The PDK used here is IHP SG13G2 with a modified .lib file: the timing, capacitance and power values were changed, while the .lef, .gds and wire RC files are unchanged. All results below are for the modified .lib, and differ from what the original PDK gives.

`src/rtl/seven_seg_scan_driver_if.sv`:
```
// Display-request bus of the seven-segment scan driver.
// The master supplies value, strobe and mode; the slave returns status and scan outputs.
interface seven_seg_scan_driver_if #(
  parameter int WIDTH  = 8,
  parameter int DIGITS = 3
);
  logic [WIDTH-1:0]  Value;
  logic              Load;
  logic              DecMode;
  logic              Busy;
  logic              Overflow;
  logic [7:0]        SegOut;
  logic [DIGITS-1:0] DigitEn;

  modport master (
    output Value, Load, DecMode,
    input  Busy, Overflow, SegOut, DigitEn
  );

  modport slave (
    input  Value, Load, DecMode,
    output Busy, Overflow, SegOut, DigitEn
  );
endinterface

```
`src/rtl/seven_seg_scan_driver.sv`:
```
// Multiplexed seven-segment driver: captures a binary value, shows it in hex or decimal
// (serial double-dabble), with leading-zero blanking, overflow dashes and digit scanning.
module seven_seg_scan_driver #(
  parameter int WIDTH    = 8,
  parameter int DIGITS   = 3,
  parameter int SCAN_DIV = 4,
  parameter int BLANK_LZ = 1
) (
  input logic                    Clk,
  input logic                    Rst_n,
  seven_seg_scan_driver_if.slave bus
);

  localparam int BCD_W  = 4 * (DIGITS + 1);
  localparam int TICK_W = (SCAN_DIV > 1) ? $clog2(SCAN_DIV) : 1;
  localparam int IDX_W  = (DIGITS > 1) ? $clog2(DIGITS) : 1;
  localparam int CNT_W  = $clog2(WIDTH + 1);
  localparam int NB     = (WIDTH < 4 * DIGITS) ? WIDTH : 4 * DIGITS;

  typedef logic [DIGITS-1:0][7:0] disp_t;

  logic              busy_q, busy_d;
  logic              ovf_q, ovf_d;
  logic [WIDTH-1:0]  sh_q, sh_d;
  logic [BCD_W-1:0]  bcd_q, bcd_d;
  logic              lost_q, lost_d;
  logic [CNT_W-1:0]  cnt_q, cnt_d;
  disp_t             disp_q, disp_d;
  logic [TICK_W-1:0] tick_q, tick_d;
  logic [IDX_W-1:0]  idx_q, idx_d;
  logic [7:0]        seg_q, seg_d;
  logic [DIGITS-1:0] en_q, en_d;

  logic [BCD_W-1:0]  adj_s;
  logic              dec_ovf_s;
  logic              load_ok_s;

  function automatic logic [7:0] enc(input logic [3:0] n);
    logic [7:0] p;
    case (n)
      4'h0: p = 8'h3F;  4'h1: p = 8'h06;  4'h2: p = 8'h5B;  4'h3: p = 8'h4F;
      4'h4: p = 8'h66;  4'h5: p = 8'h6D;  4'h6: p = 8'h7D;  4'h7: p = 8'h07;
      4'h8: p = 8'h7F;  4'h9: p = 8'h6F;  4'hA: p = 8'h77;  4'hB: p = 8'h7C;
      4'hC: p = 8'h39;  4'hD: p = 8'h5E;  4'hE: p = 8'h79;  4'hF: p = 8'h71;
      default: p = 8'h00;
    endcase
    return p;
  endfunction

  function automatic logic [4*DIGITS-1:0] hex_nibs(input logic [WIDTH-1:0] v);
    logic [4*DIGITS-1:0] r;
    r = '0;
    for (int b = 0; b < NB; b++) r[b] = v[b];
    return r;
  endfunction

  function automatic logic hex_ovf(input logic [WIDTH-1:0] v);
    logic r;
    r = 1'b0;
    for (int b = 4 * DIGITS; b < WIDTH; b++) r = r | v[b];
    return r;
  endfunction

  // Scanning from the top digit, zeros stay blank until the first non-zero nibble.
  function automatic disp_t build_disp(input logic [4*DIGITS-1:0] nibs, input logic ovf);
    disp_t r;
    logic  lead;
    lead = 1'b1;
    for (int i = DIGITS - 1; i >= 0; i--) begin
      if (ovf) begin
        r[i] = 8'h40;
      end else begin
        lead = lead && (nibs[4*i +: 4] == 4'h0);
        if (BLANK_LZ != 0 && lead && i != 0) r[i] = 8'h00;
        else                                 r[i] = enc(nibs[4*i +: 4]);
      end
    end
    return r;
  endfunction

  // Next-state logic: scan timing, value capture and one double-dabble step per cycle.
  always_comb begin
    busy_d    = busy_q;
    ovf_d     = ovf_q;
    sh_d      = sh_q;
    bcd_d     = bcd_q;
    lost_d    = lost_q;
    cnt_d     = cnt_q;
    disp_d    = disp_q;
    tick_d    = tick_q;
    idx_d     = idx_q;
    adj_s     = bcd_q;
    dec_ovf_s = 1'b0;
    load_ok_s = bus.Load && !busy_q;

    if (tick_q == TICK_W'(SCAN_DIV - 1)) begin
      tick_d = '0;
      if (idx_q == IDX_W'(DIGITS - 1)) idx_d = '0;
      else                             idx_d = idx_q + 1'b1;
    end else begin
      tick_d = tick_q + 1'b1;
    end

    for (int n = 0; n <= DIGITS; n++) begin
      if (bcd_q[4*n +: 4] >= 4'd5) adj_s[4*n +: 4] = bcd_q[4*n +: 4] + 4'd3;
      else                         adj_s[4*n +: 4] = bcd_q[4*n +: 4];
    end

    if (load_ok_s && !bus.DecMode) begin
      ovf_d  = hex_ovf(bus.Value);
      disp_d = build_disp(hex_nibs(bus.Value), hex_ovf(bus.Value));
    end else if (load_ok_s) begin
      busy_d = 1'b1;
      sh_d   = bus.Value;
      bcd_d  = '0;
      lost_d = 1'b0;
      cnt_d  = '0;
    end else if (busy_q) begin
      // A bit carried out of the extra top nibble also means the value cannot fit.
      bcd_d  = {adj_s[BCD_W-2:0], sh_q[WIDTH-1]};
      sh_d   = sh_q << 1;
      lost_d = lost_q | adj_s[BCD_W-1];
      cnt_d  = cnt_q + 1'b1;
      dec_ovf_s = lost_d || (bcd_d[BCD_W-1 -: 4] != 4'h0);
      if (cnt_q == CNT_W'(WIDTH - 1)) begin
        busy_d = 1'b0;
        ovf_d  = dec_ovf_s;
        disp_d = build_disp(bcd_d[4*DIGITS-1:0], dec_ovf_s);
      end else begin
        busy_d = 1'b1;
      end
    end else begin
      busy_d = 1'b0;
    end

    seg_d = 8'h00;
    for (int i = 0; i < DIGITS; i++) begin
      en_d[i] = (idx_d == IDX_W'(i));
      if (idx_d == IDX_W'(i)) seg_d = disp_d[i];
      else                    seg_d = seg_d;
    end
  end

  // State and registered outputs; reset blanks the display and aborts any conversion.
  always_ff @(posedge Clk or negedge Rst_n) begin
    if (!Rst_n) begin
      busy_q <= 1'b0;
      ovf_q  <= 1'b0;
      sh_q   <= '0;
      bcd_q  <= '0;
      lost_q <= 1'b0;
      cnt_q  <= '0;
      disp_q <= '0;
      tick_q <= '0;
      idx_q  <= '0;
      seg_q  <= 8'h00;
      en_q   <= DIGITS'(1);
    end else begin
      busy_q <= busy_d;
      ovf_q  <= ovf_d;
      sh_q   <= sh_d;
      bcd_q  <= bcd_d;
      lost_q <= lost_d;
      cnt_q  <= cnt_d;
      disp_q <= disp_d;
      tick_q <= tick_d;
      idx_q  <= idx_d;
      seg_q  <= seg_d;
      en_q   <= en_d;
    end
  end

  assign bus.Busy     = busy_q;
  assign bus.Overflow = ovf_q;
  assign bus.SegOut   = seg_q;
  assign bus.DigitEn  = en_q;

endmodule

```
`src/flat_wrapper.sv`:
```
// flat-port wrapper written by rule: the top's interface ports become plain ports
module seven_seg_scan_driver_flat 
#(
  parameter int WIDTH    = 8,
  parameter int DIGITS   = 3,
  parameter int SCAN_DIV = 4,
  parameter int BLANK_LZ = 1
)
  (Clk, Rst_n, bus_Value, bus_Load, bus_DecMode, bus_Busy, bus_Overflow, bus_SegOut, bus_DigitEn);
  seven_seg_scan_driver_if #(.WIDTH(WIDTH), .DIGITS(DIGITS)) bus_i ();
  input logic Clk;
  input logic Rst_n;
  input wire logic [$bits(bus_i.Value)-1:0] bus_Value;
  input wire logic [$bits(bus_i.Load)-1:0] bus_Load;
  input wire logic [$bits(bus_i.DecMode)-1:0] bus_DecMode;
  output wire logic [$bits(bus_i.Busy)-1:0] bus_Busy;
  output wire logic [$bits(bus_i.Overflow)-1:0] bus_Overflow;
  output wire logic [$bits(bus_i.SegOut)-1:0] bus_SegOut;
  output wire logic [$bits(bus_i.DigitEn)-1:0] bus_DigitEn;
  assign bus_i.Value = bus_Value;
  assign bus_i.Load = bus_Load;
  assign bus_i.DecMode = bus_DecMode;
  assign bus_Busy = bus_i.Busy;
  assign bus_Overflow = bus_i.Overflow;
  assign bus_SegOut = bus_i.SegOut;
  assign bus_DigitEn = bus_i.DigitEn;
  seven_seg_scan_driver #(.WIDTH(WIDTH), .DIGITS(DIGITS), .SCAN_DIV(SCAN_DIV), .BLANK_LZ(BLANK_LZ)) u_core (.Clk(Clk), .Rst_n(Rst_n), .bus(bus_i));
endmodule
```
`config.mk`:
```
export PLATFORM = ihp-sg13g2
export DESIGN_NAME = seven_seg_scan_driver_flat
export DESIGN_NICKNAME = d
export VERILOG_FILES = /design/src/rtl/seven_seg_scan_driver_if.sv /design/src/rtl/seven_seg_scan_driver.sv /design/src/flat_wrapper.sv
export SDC_FILE = /design/constraint.sdc
export NUM_CORES = 1
export LEC_CHECK = 0
export BUFFER_PORTS_ARGS = -buffer_cell sg13g2_buf_4
export CAP_MARGIN = 20
export CORE_MARGIN = 22
export CORE_UTILIZATION = 60
export DETAILED_ROUTE_END_ITERATION = 8
export LIB_FILES = /design/modified/sg13g2_stdcell_typ_1p20V_25C.lib
export PLACE_DENSITY = 0.8
export SLEW_MARGIN = 20
export SYNTH_ARGS = -nofsm -noshare
export SYNTH_HDL_FRONTEND = slang
export SYNTH_SLANG_ARGS = --single-unit
```
`constraint.sdc`:
```
create_clock -name Clk -period 2.7 [get_ports Clk]
set_input_delay 0.27 -clock Clk [delete_from_list [all_inputs] [get_ports Clk]]
set_output_delay 0.27 -clock Clk [all_outputs]
set_load 0.02 [all_outputs]
```
`ihp-sg13g2_excerpts/config.mk`:
```
# Excerpt of ihp-sg13g2/config.mk
# The design's config.mk overrides what is set with ?=.
export DONT_USE_CELLS += \
sg13g2_lgcp_1 \
sg13g2_sighold \
sg13g2_slgcp_1 \
sg13g2_dfrbp_2
export CORE_MARGIN ?= 17.5
export PLACE_DENSITY ?= 0.65
export MIN_ROUTING_LAYER    ?= Metal2
export MAX_ROUTING_LAYER    ?= Metal5
```
`ihp-sg13g2_excerpts/tech.lef`:
```
# Excerpt of ihp-sg13g2/lef/sg13g2_tech.lef
LAYER Metal2
  TYPE ROUTING ;
  DIRECTION VERTICAL ;
  PITCH 0.48 ;
  WIDTH 0.20 ;
END Metal2
LAYER Metal3
  TYPE ROUTING ;
  DIRECTION HORIZONTAL ;
  PITCH 0.42 ;
  WIDTH 0.20 ;
END Metal3
LAYER Metal4
  TYPE ROUTING ;
  DIRECTION VERTICAL ;
  PITCH 0.48 ;
  WIDTH 0.20 ;
END Metal4
LAYER Metal5
  TYPE ROUTING ;
  DIRECTION HORIZONTAL ;
  PITCH 0.42 ;
  WIDTH 0.20 ;
END Metal5
# Excerpt of ihp-sg13g2/lef/sg13g2_stdcell.lef
SITE CoreSite
  CLASS CORE ;
  SIZE 0.48 BY 3.78 ;
END CoreSite
```
`ihp-sg13g2_excerpts/setRC.tcl`:
```
# Excerpt of ihp-sg13g2/setRC.tcl
# kohm/um and pF/um, for estimates until the routed wires are extracted.
set_layer_rc -layer Metal2 -resistance 2.53519E-03 -capacitance 1.69121E-04
set_layer_rc -layer Metal3 -resistance 1.54329E-03 -capacitance 1.82832E-04
set_layer_rc -layer Metal4 -resistance 6.31424E-04 -capacitance 1.66454E-04
set_layer_rc -layer Metal5 -resistance 6.84051E-04 -capacitance 8.57431E-05
set_wire_rc -signal -resistance 2.07259E-03 -capacitance 1.73072E-04
set_wire_rc -clock -resistance 2.48603E-03 -capacitance 1.44812E-04
```
`ihp-sg13g2_excerpts/modified/cells.lib`:
```
/* Modified .lib (not the original IHP SG13G2 values) */
/* An excerpt, not the whole library; the values are the modified ones that the flow read. Cells:
   for some kinds of gate, the type with the most total area after synthesis of run 1. It also
   covers part of the worst setup path after synthesis of run 1. Delay tables are given for some
   arcs of that path, cut to the rows and columns near its slews and loads. Where several tables fit
   an arc's edges, the slowest sets its delay; tables that set no delay on this path are left out.
   The other tables are samples, cut to their first index points. Other cells, attributes and tables
   are omitted. */
/* /design/modified/sg13g2_stdcell_typ_1p20V_25C.lib (modified) */
library (sg13g2_stdcell_typ_1p20V_25C) {
  delay_model : table_lookup;
  capacitive_load_unit (1,pf);
  leakage_power_unit : "1pW";
  time_unit : "1ns";
  voltage_unit : "1V";
  input_threshold_pct_fall : 50;
  input_threshold_pct_rise : 50;
  nom_voltage : 1.2;
  output_threshold_pct_fall : 50;
  output_threshold_pct_rise : 50;
  slew_lower_threshold_pct_fall : 20;
  slew_lower_threshold_pct_rise : 20;
  slew_upper_threshold_pct_fall : 80;
  slew_upper_threshold_pct_rise : 80;
  power_lut_template (POWER_7x7ds1) {
    variable_1 : input_transition_time;
    variable_2 : total_output_net_capacitance;
  }
  lu_table_template (TIMING_DELAY_7x7ds1) {
    variable_1 : input_net_transition;
    variable_2 : total_output_net_capacitance;
  }
  power_lut_template (passive_POWER_7x1ds1) {
    variable_1 : input_transition_time;
  }
  cell (sg13g2_a21oi_1) {
    area : 9.072;
    cell_leakage_power : 143.096;
    pin (Y) {
      direction : "output";
      function : "!((A1*A2)+B1)";
      max_capacitance : 0.3;
    }
    pin (A1) {
      direction : "input";
      capacitance : 0.00331531;
    }
    pin (A2) {
      direction : "input";
      capacitance : 0.00335444;
    }
    pin (B1) {
      direction : "input";
      capacitance : 0.00316612;
    }
  }
  cell (sg13g2_a221oi_1) {
    area : 14.5152;
    pin (Y) {
      direction : "output";
      function : "!((A1*A2)+(B1*B2)+C1)";
      max_capacitance : 0.3;
      timing () {
        related_pin : "C1";
        timing_sense : negative_unate;
        timing_type : combinational;
        when : "(!A1 * !A2 * B1 * !B2)";
        cell_rise (TIMING_DELAY_7x7ds1) {
          index_1 ("0.0186, 0.0966, 0.174");
          index_2 ("0.001, 0.0234");
          values ( \
            "0.0803027, 0.300808", \
            "0.117788, 0.343438", \
            "0.144265, 0.385766" \
          );
        }
      }
    }
    pin (A1) {
      direction : "input";
      capacitance : 0.00326321;
    }
    pin (A2) {
      direction : "input";
      capacitance : 0.00330272;
    }
    pin (B1) {
      direction : "input";
      capacitance : 0.00321698;
    }
    pin (B2) {
      direction : "input";
      capacitance : 0.00332265;
    }
    pin (C1) {
      direction : "input";
      capacitance : 0.00314149;
    }
  }
  cell (sg13g2_and2_1) {
    area : 9.072;
    cell_leakage_power : 264.211;
    pin (X) {
      direction : "output";
      function : "(A*B)";
      max_capacitance : 0.3;
      timing () {
        related_pin : "A";
        timing_sense : positive_unate;
        timing_type : combinational;
        cell_rise (TIMING_DELAY_7x7ds1) {
          index_1 ("0.0186, 0.0966, 0.174");
          index_2 ("0.001, 0.0234, 0.039");
          values ( \
            "0.0570158, 0.116171, 0.153755", \
            "0.084699, 0.144691, 0.18221", \
            "0.102865, 0.163568, 0.201281" \
          );
        }
      }
    }
    pin (A) {
      direction : "input";
      capacitance : 0.00289852;
    }
    pin (B) {
      direction : "input";
      capacitance : 0.00289118;
    }
  }
  cell (sg13g2_buf_1) {
    area : 7.2576;
    cell_leakage_power : 189.745;
    pin (X) {
      direction : "output";
      function : "A";
      max_capacitance : 0.3;
    }
    pin (A) {
      direction : "input";
      capacitance : 0.00269343;
    }
  }
  cell (sg13g2_buf_2) {
    area : 9.072;
    pin (X) {
      direction : "output";
      function : "A";
      max_capacitance : 0.6;
      timing () {
        related_pin : "A";
        timing_sense : positive_unate;
        timing_type : combinational;
        cell_rise (TIMING_DELAY_7x7ds1) {
          index_1 ("0.0966, 0.174");
          index_2 ("0.001, 0.0468");
          values ( \
            "0.101924, 0.179548", \
            "0.128329, 0.207568" \
          );
        }
      }
    }
    pin (A) {
      direction : "input";
      capacitance : 0.00311692;
    }
  }
  cell (sg13g2_dfrbpq_1) {
    area : 48.9888;
    cell_leakage_power : 908.718;
    pin (Q) {
      direction : "output";
      function : "IQ";
      max_capacitance : 0.3;
      timing () {
        related_pin : "CLK";
        timing_sense : non_unate;
        timing_type : rising_edge;
        cell_rise (TIMING_DELAY_7x7ds1) {
          index_1 ("0.0186, 0.0966");
          index_2 ("0.001, 0.0234");
          values ( \
            "0.211021, 0.299101", \
            "0.261742, 0.350598" \
          );
        }
      }
    }
    pin (CLK) {
      direction : "input";
      capacitance : 0.00299125;
      internal_power () {
        rise_power (passive_POWER_7x1ds1) {
          index_1 ("0.0186, 0.0966, 0.174");
          values ( \
            "0.0132562, 0.0127926, 0.0128243" \
          );
        }
      }
    }
    pin (D) {
      direction : "input";
      capacitance : 0.00153319;
    }
    pin (RESET_B) {
      direction : "input";
      capacitance : 0.00549359;
    }
    ff (IQ,IQN) {
      clear : "RESET_B'";
      clocked_on : "CLK";
      next_state : "D";
    }
  }
  cell (sg13g2_inv_1) {
    area : 5.4432;
    cell_leakage_power : 165.068;
    pin (Y) {
      direction : "output";
      function : "!(A)";
      max_capacitance : 0.3;
      timing () {
        related_pin : "A";
        timing_sense : negative_unate;
        timing_type : combinational;
        cell_rise (TIMING_DELAY_7x7ds1) {
          index_1 ("0.0186, 0.0966, 0.174");
          index_2 ("0.001, 0.0234, 0.039");
          values ( \
            "0.01748, 0.0721624, 0.108916", \
            "0.0338584, 0.108272, 0.146491", \
            "0.0420404, 0.136876, 0.179551" \
          );
        }
      }
    }
    pin (A) {
      direction : "input";
      capacitance : 0.00249468;
    }
  }
  cell (sg13g2_mux2_1) {
    area : 18.144;
    cell_leakage_power : 413.85;
    pin (X) {
      direction : "output";
      function : "(!S*A0)+(S*A1)";
      max_capacitance : 0.3;
      timing () {
        related_pin : "A0";
        timing_sense : positive_unate;
        timing_type : combinational;
        cell_rise (TIMING_DELAY_7x7ds1) {
          index_1 ("0.0186, 0.0966, 0.174");
          index_2 ("0.001, 0.0234, 0.039");
          values ( \
            "0.0645429, 0.122237, 0.158501", \
            "0.0935559, 0.151521, 0.187865", \
            "0.113299, 0.171994, 0.208454" \
          );
        }
      }
    }
    pin (A0) {
      direction : "input";
      capacitance : 0.00239127;
    }
    pin (A1) {
      direction : "input";
      capacitance : 0.00248076;
    }
    pin (S) {
      direction : "input";
      capacitance : 0.00434327;
    }
  }
  cell (sg13g2_nand2_1) {
    area : 7.2576;
    cell_leakage_power : 145.43;
    pin (Y) {
      direction : "output";
      function : "!(A*B)";
      max_capacitance : 0.3;
      timing () {
        related_pin : "B";
        timing_sense : negative_unate;
        timing_type : combinational;
        cell_rise (TIMING_DELAY_7x7ds1) {
          index_1 ("0.0186, 0.0966");
          index_2 ("0.001, 0.0234");
          values ( \
            "0.0344228, 0.117308", \
            "0.0679076, 0.173515" \
          );
        }
      }
      internal_power () {
        related_pin : "B";
        rise_power (POWER_7x7ds1) {
          index_1 ("0.0186, 0.0966");
          index_2 ("0.001, 0.0234, 0.039");
          values ( \
            "0.00339513, 0.00365192, 0.00360896", \
            "0.00312961, 0.00341498, 0.00342403" \
          );
        }
      }
    }
    pin (A) {
      direction : "input";
      capacitance : 0.00265506;
    }
    pin (B) {
      direction : "input";
      capacitance : 0.00273987;
    }
  }
  cell (sg13g2_nor2_1) {
    area : 7.2576;
    cell_leakage_power : 142.628;
    pin (Y) {
      direction : "output";
      function : "!(A+B)";
      max_capacitance : 0.3;
    }
    pin (A) {
      direction : "input";
      capacitance : 0.00392248;
    }
    pin (B) {
      direction : "input";
      capacitance : 0.00376559;
    }
  }
  cell (sg13g2_nor2b_2) {
    area : 12.7008;
    pin (Y) {
      direction : "output";
      function : "!(A+!B_N)";
      max_capacitance : 0.6;
      timing () {
        related_pin : "B_N";
        timing_sense : positive_unate;
        timing_type : combinational;
        cell_rise (TIMING_DELAY_7x7ds1) {
          index_1 ("0.0186, 0.0966, 0.174");
          index_2 ("0.001, 0.0468, 0.078");
          values ( \
            "0.0746294, 0.203283, 0.288591", \
            "0.110755, 0.239521, 0.325099", \
            "0.134739, 0.264258, 0.349803" \
          );
        }
      }
    }
    pin (A) {
      direction : "input";
      capacitance : 0.00731643;
    }
    pin (B_N) {
      direction : "input";
      capacitance : 0.00345781;
    }
  }
  cell (sg13g2_o21ai_1) {
    area : 9.072;
    cell_leakage_power : 201.358;
    pin (Y) {
      direction : "output";
      function : "!((A1+A2)*B1)";
      max_capacitance : 0.3;
      timing () {
        related_pin : "A1";
        timing_sense : negative_unate;
        timing_type : combinational;
        cell_rise (TIMING_DELAY_7x7ds1) {
          index_1 ("0.0186, 0.0966");
          index_2 ("0.001, 0.0234");
          values ( \
            "0.0494627, 0.165484", \
            "0.0705577, 0.189464" \
          );
        }
      }
      internal_power () {
        related_pin : "B1";
        rise_power (POWER_7x7ds1) {
          index_1 ("0.0186, 0.0966");
          index_2 ("0.001, 0.0234");
          values ( \
            "0.0025029, 0.00326191", \
            "0.00227624, 0.00291308" \
          );
        }
      }
    }
    pin (A1) {
      direction : "input";
      capacitance : 0.00421444;
    }
    pin (A2) {
      direction : "input";
      capacitance : 0.00417575;
    }
    pin (B1) {
      direction : "input";
      capacitance : 0.00401204;
    }
  }
  cell (sg13g2_or2_1) {
    area : 9.072;
    cell_leakage_power : 180.385;
    pin (X) {
      direction : "output";
      function : "(A+B)";
      max_capacitance : 0.3;
    }
    pin (A) {
      direction : "input";
      capacitance : 0.00264156;
    }
    pin (B) {
      direction : "input";
      capacitance : 0.00245792;
    }
  }
  cell (sg13g2_or3_1) {
    area : 12.7008;
    pin (X) {
      direction : "output";
      function : "(A+B+C)";
      max_capacitance : 0.3;
      timing () {
        related_pin : "A";
        timing_sense : positive_unate;
        timing_type : combinational;
        cell_fall (TIMING_DELAY_7x7ds1) {
          index_1 ("0.0186, 0.0966");
          index_2 ("0.001, 0.0234");
          values ( \
            "0.123657, 0.193355", \
            "0.148775, 0.218617" \
          );
        }
      }
    }
    pin (A) {
      direction : "input";
      capacitance : 0.00277583;
    }
    pin (B) {
      direction : "input";
      capacitance : 0.00270456;
    }
    pin (C) {
      direction : "input";
      capacitance : 0.0025713;
    }
  }
  cell (sg13g2_xnor2_1) {
    area : 14.5152;
    cell_leakage_power : 360.319;
    pin (Y) {
      direction : "output";
      function : "!(A^B)";
      max_capacitance : 0.3;
      timing () {
        related_pin : "A";
        timing_sense : non_unate;
        timing_type : combinational;
        cell_rise (TIMING_DELAY_7x7ds1) {
          index_1 ("0.0186, 0.0966, 0.174");
          index_2 ("0.001, 0.0234");
          values ( \
            "0.055484, 0.190143", \
            "0.0835766, 0.222955", \
            "0.101028, 0.251294" \
          );
        }
      }
    }
    pin (A) {
      direction : "input";
      capacitance : 0.00567801;
    }
    pin (B) {
      direction : "input";
      capacitance : 0.00513919;
    }
  }
}
```
The following results are with the modified .lib, not the original.
# Cells and area after synthesis of run 1, for the excerpt's cell types

Instances and area:

| cell type        | number | area (µm²) |
|---|---|---|
| dfrbpq_1         | 70     | 3429.2 |
| o21ai_1          | 92     | 834.6 |
| nand2_1          | 75     | 544.3 |
| a21oi_1          | 46     | 417.3 |
| buf_1            | 42     | 304.8 |
| nor2_1           | 38     | 275.8 |
| and2_1           | 23     | 208.7 |
| mux2_1           | 10     | 181.4 |
| inv_1            | 24     | 130.6 |
| xnor2_1          | 9      | 130.6 |
| a221oi_1         | 8      | 116.1 |
| buf_2            | 9      | 81.6 |
| or2_1            | 8      | 72.6 |
| nor2b_2          | 1      | 12.7 |
| or3_1            | 1      | 12.7 |
| other types (16) | 141    | 1470.8 |
| total            | 597    | 8224.0 |

# Slew, load and delay along the worst setup path after synthesis of run 1

No wires, ideal clock.

Path type: flip-flop to flip-flop
Launch clock arrival: 0.0000 ns

Arcs:

| cell type | pins     | edges        | slew at the input (ns) | fanout | load (pF) | cell delay (ns) |
|---|---|---|---|---|---|---|
| dfrbpq_1  | CLK to Q | rise to rise | 0.0000                 | 2      | 0.0232    | 0.2859 |
| buf_2     | A to X   | rise to rise | 0.1380                 | 5      | 0.0165    | 0.1427 |
| nor2b_2   | B_N to Y | rise to rise | 0.0538                 | 5      | 0.0160    | 0.1331 |
| nand2_1   | B to Y   | rise to fall | 0.0866                 | 1      | 0.0042    | 0.0929 |
| buf_4     | A to X   | fall to fall | 0.0566                 | 9      | 0.0331    | 0.1124 |
| or3_1     | A to X   | fall to fall | 0.0444                 | 1      | 0.0027    | 0.1371 |
| buf_1     | A to X   | fall to fall | 0.0327                 | 5      | 0.0193    | 0.1133 |
| a221oi_1  | C1 to Y  | fall to rise | 0.0741                 | 1      | 0.0030    | 0.1268 |
| a21o_1    | A1 to X  | rise to rise | 0.1484                 | 2      | 0.0050    | 0.1932 |
| a22oi_1   | A2 to Y  | rise to fall | 0.0515                 | 1      | 0.0026    | 0.0901 |
| nand2_1   | B to Y   | fall to rise | 0.0787                 | 1      | 0.0015    | 0.0626 |

Arrival time: 1.4900 ns
Required time: 2.5342 ns
Setup slack: 1.0442 ns

The following results are with the modified .lib, not the original.
==> flow_summary.ini, run 1 <==
[clocking]
htreeDepth = 4
cts_root_buf = buf_4
numCtsBuffers = 17
cts_tree = done
post-cts-setup-buffers = 0
ctsResizeCount = 0
postCtsHoldBufs = 0
clk_pin_slew_ps = 40
clock_latency_ps = 390
clockBufferDepth = 2
clock_sinks = 70

[layout]
fill_cells = 681
nNetsFinal = 656
final_core_util = 0.6826
layout-drive-gt1-share = 0.08282
syn2layout_area_growth_pct = 9.773
insertedDiodeCount = 0

[timing]
fin_setup_tns_ps = 0
fin_crit_ps = 2106
fanout_violations = 1
setup_viol = 0
slew_viol_final = 0
rsz0062_at_grt = false
fmax_mhz = 474.8
slew_headroom = 0.8284
worst_slew_pin_slew_ps = 430.3
fin_skew_ps = 4.278
hold_viol = 0
min_period_over_period = 0.7801

[power_and_ir_drop]
ir_drop_uv = 13320
p_leak_nw = 664.6
power_density_nw_per_um2 = 580.6

[hold_path]
hold_path_class = input port to asynchronous set/reset pin

[setup_path]
cp_max_fo = 8
rrSetupSlack_ps = 590
critical_path_class = flip-flop to flip-flop
arrival_ps = 2330
r2r_cells = 10
crit_family = buffers and inverters
r2r_start = u_core.bus.Busy
cp_common_cell = buf_1
cpPeakStageDelay_ps = 370
worstPathCellList = buf_1 > nor2b_1 > a22oi_1 > buf_1 > buf_1 > and2_1 > nand2_1 > nand3_1 > a21oi_1 > a21oi_1
crit_slowest_cell = a22oi_1
crit_required_ps = 2920
worst-path-buf-inv = 3
cp-start-kind = flip-flop
end_kind = flip-flop
worstReg2RegEnd = u_core.bus.SegOut[7]

[grt]
grt_use_total = 0.08466
grt_max_degree = 17
grt_antenna_before_repair = 0
grt_pass1_vias = 4162
grt_pass1_wl_mm = 25.45
overflow = 0

[routing]
drt-total-wl_mm = 15.99
wl_per_cell_um = 24.52
drc_errors = 0
drt_iter0_markers = 347
dr.max_layer_used = Metal5
drt_first_pass_iters = 5
dr_total_vias = 4402
ant_nets = 0
drt-metal2-wl_mm = 8.302
avgViaCountPerCell = 6.752
wl_metal4_um = 633
wl_metal3_mm = 7.029

[place]
dpl.hpwl_mm = 12.38
routabilityCongestion = 0.4991
io_buffers = 24

[synthesis]
yosysWarnings = 1
synth-seq-cells = 70
ys.flop_type = dfrbpq_1
synthesis.area_um2 = 8225
synth-seq-area-share = 0.4170
synth_cell_types = 31
synthCells = 597
synthesis.nets = 609
avgSynthCellArea_um2 = 13.78

[floorplanning]
core_um2 = 13230
io_pins = 25
start_util = 0.6218
die_w_um = 161.1
die_area_um2 = 25950
tapCellCount = 0
fp-row-count = 30
die_h_um = 161.1

[job]
cap_viol_max_count = 0

[status]
violations = max-fanout violations
status = complete, but fails checks
-- kinds of logic after synthesis --
group                  share of synthesized area
AO/OA/AOI/OAI                             0.2038
XOR/XNOR                                 0.03177
buffers and inverters                    0.07038
flip-flops                                0.4170
multiplexers                             0.02206
AND/OR/NAND/NOR                           0.2550
-- report_power, final --
group | internal, mW | switching [mW]
registers | 2.27 | 0.173
logic | 0.796 | 1.00
clock network | 0.682 | 0.319
total | 3.75 | 1.50
-- routing by layer --
layer / global-route usage / up-vias
Metal5: 0 / -
Metal4: 0.003344 / 4
Metal3: 0.1278 / 136
Metal2: 0.2188 / 2061
Metal1: - / 2201
-- final cells by class --
type,count,area [um2],area share
inverters,24,130.6,0.01447
repair buffers,82,769.3,0.08521
flip-flops and latches,70,3429,0.3798
multi-input cells,449,4217,0.4670
clock buffers,27,482.6,0.05346
-- per-stage QoR --
stage               setup slack (ps)  instance area [um2]  std cells  power [mW]  hold WS, ps
global route                   483.6                 9028        652       5.462        111.4
global placement               775.4                 8546        625       4.154        339.1
CTS                            651.7                 9028        652       5.222        120.6
floorplan                       1044                 8225        597       3.823        320.8
finish                         593.7                 9028        652       5.242        143.5
detailed placement             663.2                 8546        625       4.219        344.8
-- how the worst max path moves through the flow --
stage | to | cells after the start | startpoint | slack [ps]
2_1_floorplan | u_core.bus.SegOut[3] | 10 | u_core.bus.Busy | 1040
3_3_place_gp | u_core.bus.SegOut[0] | 8 | u_core.cnt_q[0] | 780
3_5_place_dp | u_core.bus.SegOut[7] | 10 | u_core.bus.Busy | 660
4_1_cts | u_core.bus.SegOut[7] | 10 | u_core.bus.Busy | 650
5_1_grt | u_core.bus.SegOut[7] | 10 | u_core.bus.Busy | 480
6_report | u_core.bus.SegOut[7] | 10 | u_core.bus.Busy | 590
-- synthesized netlist by cell type, types with 9 or more instances --
master / number / share of area
nand2_1: 75 / 0.066
o21ai_1: 92 / 0.10
buf_1: 42 / 0.037
a22oi_1: 19 / 0.025
a21oi_1: 46 / 0.051
nand2b_1: 11 / 0.012
mux2_1: 10 / 0.022
dfrbpq_1: 70 / 0.42
inv_1: 24 / 0.016
buf_2: 9 / 0.0099
nand3_1: 36 / 0.040
xor2_1: 9 / 0.016
and2_1: 23 / 0.025
nor3_1: 24 / 0.026
nor2_1: 38 / 0.034
nor2b_1: 16 / 0.018
xnor2_1: 9 / 0.016
-- placed cells by master, fill, tap and decap left out, drive strengths merged, types with 9 or more instances in the layout --
master,n
mux2,10
dfrbpq,70
xnor2,9
inv,24
o21ai,92
and2,23
nand2,76
nor3,25
buf,109
nor2b,17
xor2,9
a21oi,46
nor2,38
a22oi,19
nand3,36
nand2b,11
-- sequential cells by signal (all words and copies together) (netlist names), 2 cells and up --
name                cells
u_core.bus.SegOut       8
u_core.sh_q             8
u_core.bus.DigitEn      3
u_core.disp_q          24
u_core.tick_q           2
u_core.cnt_q            4
u_core.idx_q            2
u_core.bcd_q           16
No activity file was read; power rests on OpenSTA's default activity.
==> run 2: changes to the inputs <==
ABC_AREA = 1   (was unset)
PLACE_DENSITY = 0.81   (was 0.8)
clock period = 2 ns   (was 2.7 ns; I/O delays follow)
The following results are with the modified .lib, not the original.
==> run 2 against run 1 <==
The run still ends with max-fanout violations unresolved. Clock power is 35% higher. Design area down 7.7%. Setup slack worse by 390 ps. Sequential power rose by 35%. First-iteration DRC count shrank 33%. Combinational power is 58% higher.
==> flow_summary.ini, run 2 <==
[clocking]
numCtsBuffers = 17
clk_pin_slew_ps = 40
postCtsHoldBufs = 1
cts_tree = done
htreeDepth = 4
ctsResizeCount = 0
clockBufferDepth = 2
clock_latency_ps = 400
cts_root_buf = buf_4
post-cts-setup-buffers = 0
clock_sinks = 70

[synthesis]
synthesis.area_um2 = 7463
yosysTopAreaCell = dfrbpq_1
synth-seq-area-share = 0.4595
yosysWarnings = 1
yosysMostFrequentCell = o21ai_1
synth_cell_types = 30
avgSynthCellArea_um2 = 13.42
synth_top_cell_area_share = 0.4595
synthCells = 556
ys.flop_type = dfrbpq_1
synthTopCellsByArea = dfrbpq_1, o21ai_1, nor2_1, inv_1, nand2_1
netlist_top_cells_count = o21ai_1, inv_1, dfrbpq_1, nor2_1, nand2_1
synthesis.nets = 568
synth-seq-cells = 70

[floorplanning]
die_h_um = 155.5
io_pins = 25
fp-row-count = 29
start_util = 0.6113
core_um2 = 12210
die_w_um = 155.5
die_area_um2 = 24190
tapCellCount = 0

[grt]
gr-usage-metal2 = 0.2056
use_metal4 = 0
grt_pass1_vias = 3740
gr-usage-metal3 = 0.1229
grt_antenna_before_repair = 0
grt_max_degree = 17
overflow = 0
grt_pass1_wl_mm = 22.02
grt-busiest-layer = Metal2
grt_use_total = 0.07957

[layout]
fin_cells = 619
largest_registers = u_core.disp_q (24), u_core.bcd_q (16)
nNetsFinal = 623
insertedDiodeCount = 0
layout-drive-gt1-share = 0.1244
largest_reg_flops = 24
final_cell_mix = o21ai_1, inv_1, nor2_1, dfrbpq_1, nand2_1
final_common_cell = o21ai_1
syn2layout_area_growth_pct = 11.69
top_register = u_core.disp_q

[job]
cap_viol_max_count = 0

[power_and_ir_drop]
p_leak_nw = 623.5
ir_drop_uv = 18240
power_density_nw_per_um2 = 900.9

[timing]
rsz0062_at_grt = false
fin_setup_tns_ps = 0
worst_slew_pin_slew_ps = 335.6
fin_crit_ps = 1793
fin_skew_ps = 10.18
slew_viol_final = 0
fmax_mhz = 557.7
min_period_over_period = 0.8966
setup_viol = 0
slew_headroom = 0.8662
hold_viol = 0
fanout_violations = 1

[place]
io_buffers = 24
dp.cells = 591
dpl.hpwl_mm = 10.54
routabilityCongestion = 0.4701

[routing]
wl_per_cell_um = 21.79
avgViaCountPerCell = 6.165
drt_iter0_markers = 234
ant_nets = 0
dr_total_vias = 3816
drt-total-wl_mm = 13.49
drc_errors = 0
drt_first_pass_iters = 4

[status]
violations = max-fanout violations
status = complete, but fails checks

[setup_path]
cp_max_fo = 6
cp-start-kind = flip-flop
rrSetupSlack_ps = 210
critical_path_class = flip-flop to flip-flop
end_kind = flip-flop
crit_required_ps = 2230
arrival_ps = 2020

[hold_path]
hold_path_class = input port to flip-flop
==> run 2: changes by cell type in the layout (fill, tap and decap cells not counted), moves of 17 or more <==
cell / before / now
inv_1: 24 / 87
nor2_1: 38 / 70
buf_1: 58 / 29
nand3_1: 36 / 11
a21oi_1: 46 / 22
and2_1: 23 / 6
==> run 2: final cells by class <==
class,count,area [um2]
sequential,70,3429
multi-input combinational,369,3280
fill,621,3872
inverter,99,567.9
clock buffer,27,482.6
timing repair buffer,54,575.2
==> run 2: metal layers <==
metal   routed length (um)  vias up
Metal5                  33        -
Metal4                 419        5
Metal3                5781       96
Metal2                7253     1753
Metal1                   -     1962
==> run 2: stage by stage <==
step | hold slack [ps] | power, mW | utilization | instance area [um2] | setup slack (ps)
floorplan | 321.0 | 5.496 | - | 7463 | 490.0
global placement | 333.0 | 6.072 | 0.6419 | 7836 | 296.3
detailed placement | 337.2 | 6.142 | 0.6419 | 7836 | 236.1
CTS | 0.4239 | 7.493 | 0.6828 | 8335 | 229.1
global route | 2.436 | 7.891 | 0.6828 | 8335 | 34.65
finish | 17.21 | 7.509 | 0.6828 | 8335 | 206.8
==> run 2: path summary, 6_finish.rpt <==
| kind | startpoint | endpoint | cells past startpoint |
|---|---|---|---|
| setup / recovery | u_core.bcd_q[8] | u_core.bus.SegOut[3] | 10 |
| hold / removal | bus_DecMode | u_core.sh_q[0] | 3 |
| setup reg to reg | u_core.bcd_q[8] | u_core.bus.SegOut[3] | 10 |
| hold reg to reg | u_core.tick_q[1] | u_core.tick_q[1] | 1 |
| max in group asynchronous | Rst_n | u_core.sh_q[5] | 3 |
| min in group asynchronous | Rst_n | u_core.bcd_q[11] | 1 |
==> run 2: cells by family after synthesis <==
kind of cell           synth area share
AO/OA/AOI/OAI                    0.1923
XOR/XNOR                        0.01751
buffers and inverters            0.1009
flip-flops                       0.4595
AND/OR/NAND/NOR                  0.2298
==> run 2: critical path: stages (launching register included) <==
cell	delay (ps)
dfrbpq_1	310
o21ai_1	160
nand2_1	120
xnor2_1	210
inv_2	80
nor2_2	110
nand2_1	110
o21ai_1	230
nor2_1	120
o21ai_1	80
nand3_1	80
==> run 2: power by group <==
group | internal [mW] | switching, mW
Clock | 0.922 | 0.427
Sequential | 3.10 | 0.209
Combinational | 1.13 | 1.73
Total | 5.15 | 2.36
==> run 3: changes to the inputs <==
CORE_UTILIZATION = 61   (was 60)
PLACE_DENSITY = 0.82   (was 0.81)
The following results are with the modified .lib, not the original.
==> run 3 against run 2 <==
The run still ends with max-fanout violations unresolved. Non-clock buffer count grew 5. Design area up 0.61%. First-iteration DRC count increased by 1.7%. Hold slack gained 89 ps. Power decreased by 0.15%. Routed wire length shrank 0.43%. Critical endpoint is now u_core.bus.SegOut[5]. Largest cell class unchanged.
==> flow_summary.ini, run 3 (synthesized netlist as in run 2, its figures left out) <==
[power_and_ir_drop]
p_leak_nw = 622.5
ir_drop_uv = 18010
power_density_nw_per_um2 = 894.0
power_mw = 7.497

[hold_path]
hold_path_class = input port to flip-flop

[floorplanning]
tapCellCount = 0
die_w_um = 154.6
core_um2 = 12100
fp-row-count = 29
io_pins = 25
die_h_um = 154.6
die_area_um2 = 23900
start_util = 0.6166

[place]
post-place-ws_ps = 141.0
dp.cells = 590
routabilityCongestion = 0.4831
placed_cell_area_um2 = 7831
io_buffers = 24
dpl.hpwl_mm = 10.50

[timing]
fmax_mhz = 541.7
slew_viol_final = 0
fin_skew_ps = 6.071
setup_ws_ps = 153.8
fin_crit_ps = 1846
slew_headroom = 0.8840
whs_ps = 106.0
worst_slew_pin_slew_ps = 290.9
fanout_violations = 1
setup_viol = 0
rsz0062_at_grt = false
fin_setup_tns_ps = 0
min_period_over_period = 0.9231
hold_viol = 0

[setup_path]
cpPeakStageDelay_ps = 320
cp_max_fo = 6
end_kind = flip-flop
arrival_ps = 2100
critical_path_class = flip-flop to flip-flop
worstPathCellList = o21ai_1 > nand2_1 > xnor2_1 > inv_2 > nor2_2 > nand2_1 > o21ai_1 > buf_2 > o21ai_1 > nand2_1 > and3_1 > inv_2
cp-start-kind = flip-flop
crit_slowest_cell = dfrbpq_1
crit_required_ps = 2250

[layout]
top_register = u_core.disp_q
largest_registers = u_core.disp_q (24), u_core.bcd_q (16)
syn2layout_area_growth_pct = 12.38
largest_reg_flops = 24
nNetsFinal = 628
final_core_util = 0.6930
final_cell_mix = o21ai_1, inv_1, nor2_1, dfrbpq_1, nand2_1
final_common_cell = o21ai_1
fin_cells = 624
insertedDiodeCount = 0
fill_cells = 563
fin_area_um2 = 8386
layout-drive-gt1-share = 0.1282

[job]
cap_viol_max_count = 0

[routing]
drt-total-wl_mm = 13.43
avgViaCountPerCell = 6.149
drt_first_pass_iters = 5
drc_errors = 0
dr_total_vias = 3837
ant_nets = 0
drt_iter0_markers = 238
wl_per_cell_um = 21.52

[clocking]
cts_tree = done
cts_root_buf = buf_4
clk_pin_slew_ps = 40
clockBufferDepth = 2
clock_latency_ps = 400
numCtsBuffers = 17
htreeDepth = 4
clock_sinks = 70

[status]
violations = max-fanout violations
status = complete, but fails checks

[grt]
overflow = 0
grt_max_degree = 17
grt_antenna_before_repair = 0
grt_pass1_vias = 3755
grt_pass1_wl_mm = 21.92
grt_use_total = 0.07910
run 3: where the power goes:
part	internal (mW)	total [mW]	switching [mW]
logic	1.13	2.85	1.72
registers	3.10	3.31	0.212
clock network	0.921	1.34	0.415
total	5.14	7.50	2.35
run 3: layout make-up:
cell class,count,area [um2],share of cell area
Clock buffer,27,482.6,0.05755
Multi-Input combinational cell,369,3280,0.3912
Timing Repair Buffer,59,626.0,0.07464
Sequential cell,70,3429,0.4089
Inverter,99,567.9,0.06772
run 3: repair_timing:
item / CTS / global route
hold buffers: 2 / 0
endpoints found under the hold margin: 1 / 0
setup buffers: 0 / 5
resized for setup: 0 / 0
setup endpoints to repair: 0 / 2
run 3: critical path, delay by kind of cell (launching register included):
| family | cells | cell delay (ps) |
|---|---|---|
| compound gates | 3 | 370 |
| flops | 1 | 320 |
| simple gates | 5 | 540 |
| xor+xnor | 1 | 210 |
| buf+inv | 3 | 260 |
run 3: final timing paths:
kind / slack [ps] / cells after the start / start / to
min: 110 / 3 / bus_Value[4] / u_core.sh_q[4]
min in group asynchronous: 250 / 2 / Rst_n / u_core.bcd_q[9]
max reg2reg: 150 / 12 / u_core.bcd_q[8] / u_core.bus.SegOut[5]
max: 150 / 12 / u_core.bcd_q[8] / u_core.bus.SegOut[5]
min reg2reg: 350 / 1 / u_core.disp_q[7] / u_core.disp_q[7]
max in group asynchronous: 1310 / 3 / Rst_n / u_core.cnt_q[3]
run 3: per-layer routing:
metal / part of all wire / global-route usage / vias up / wire length [um]
Metal2: 0.54 / 0.2072 / 1738 / 7215
Metal1: - / - / 1979 / -
Metal3: 0.42 / 0.1191 / 116 / 5619
Metal5: 0.0035 / 0 / - / 47
Metal4: 0.041 / 0.001161 / 4 / 547
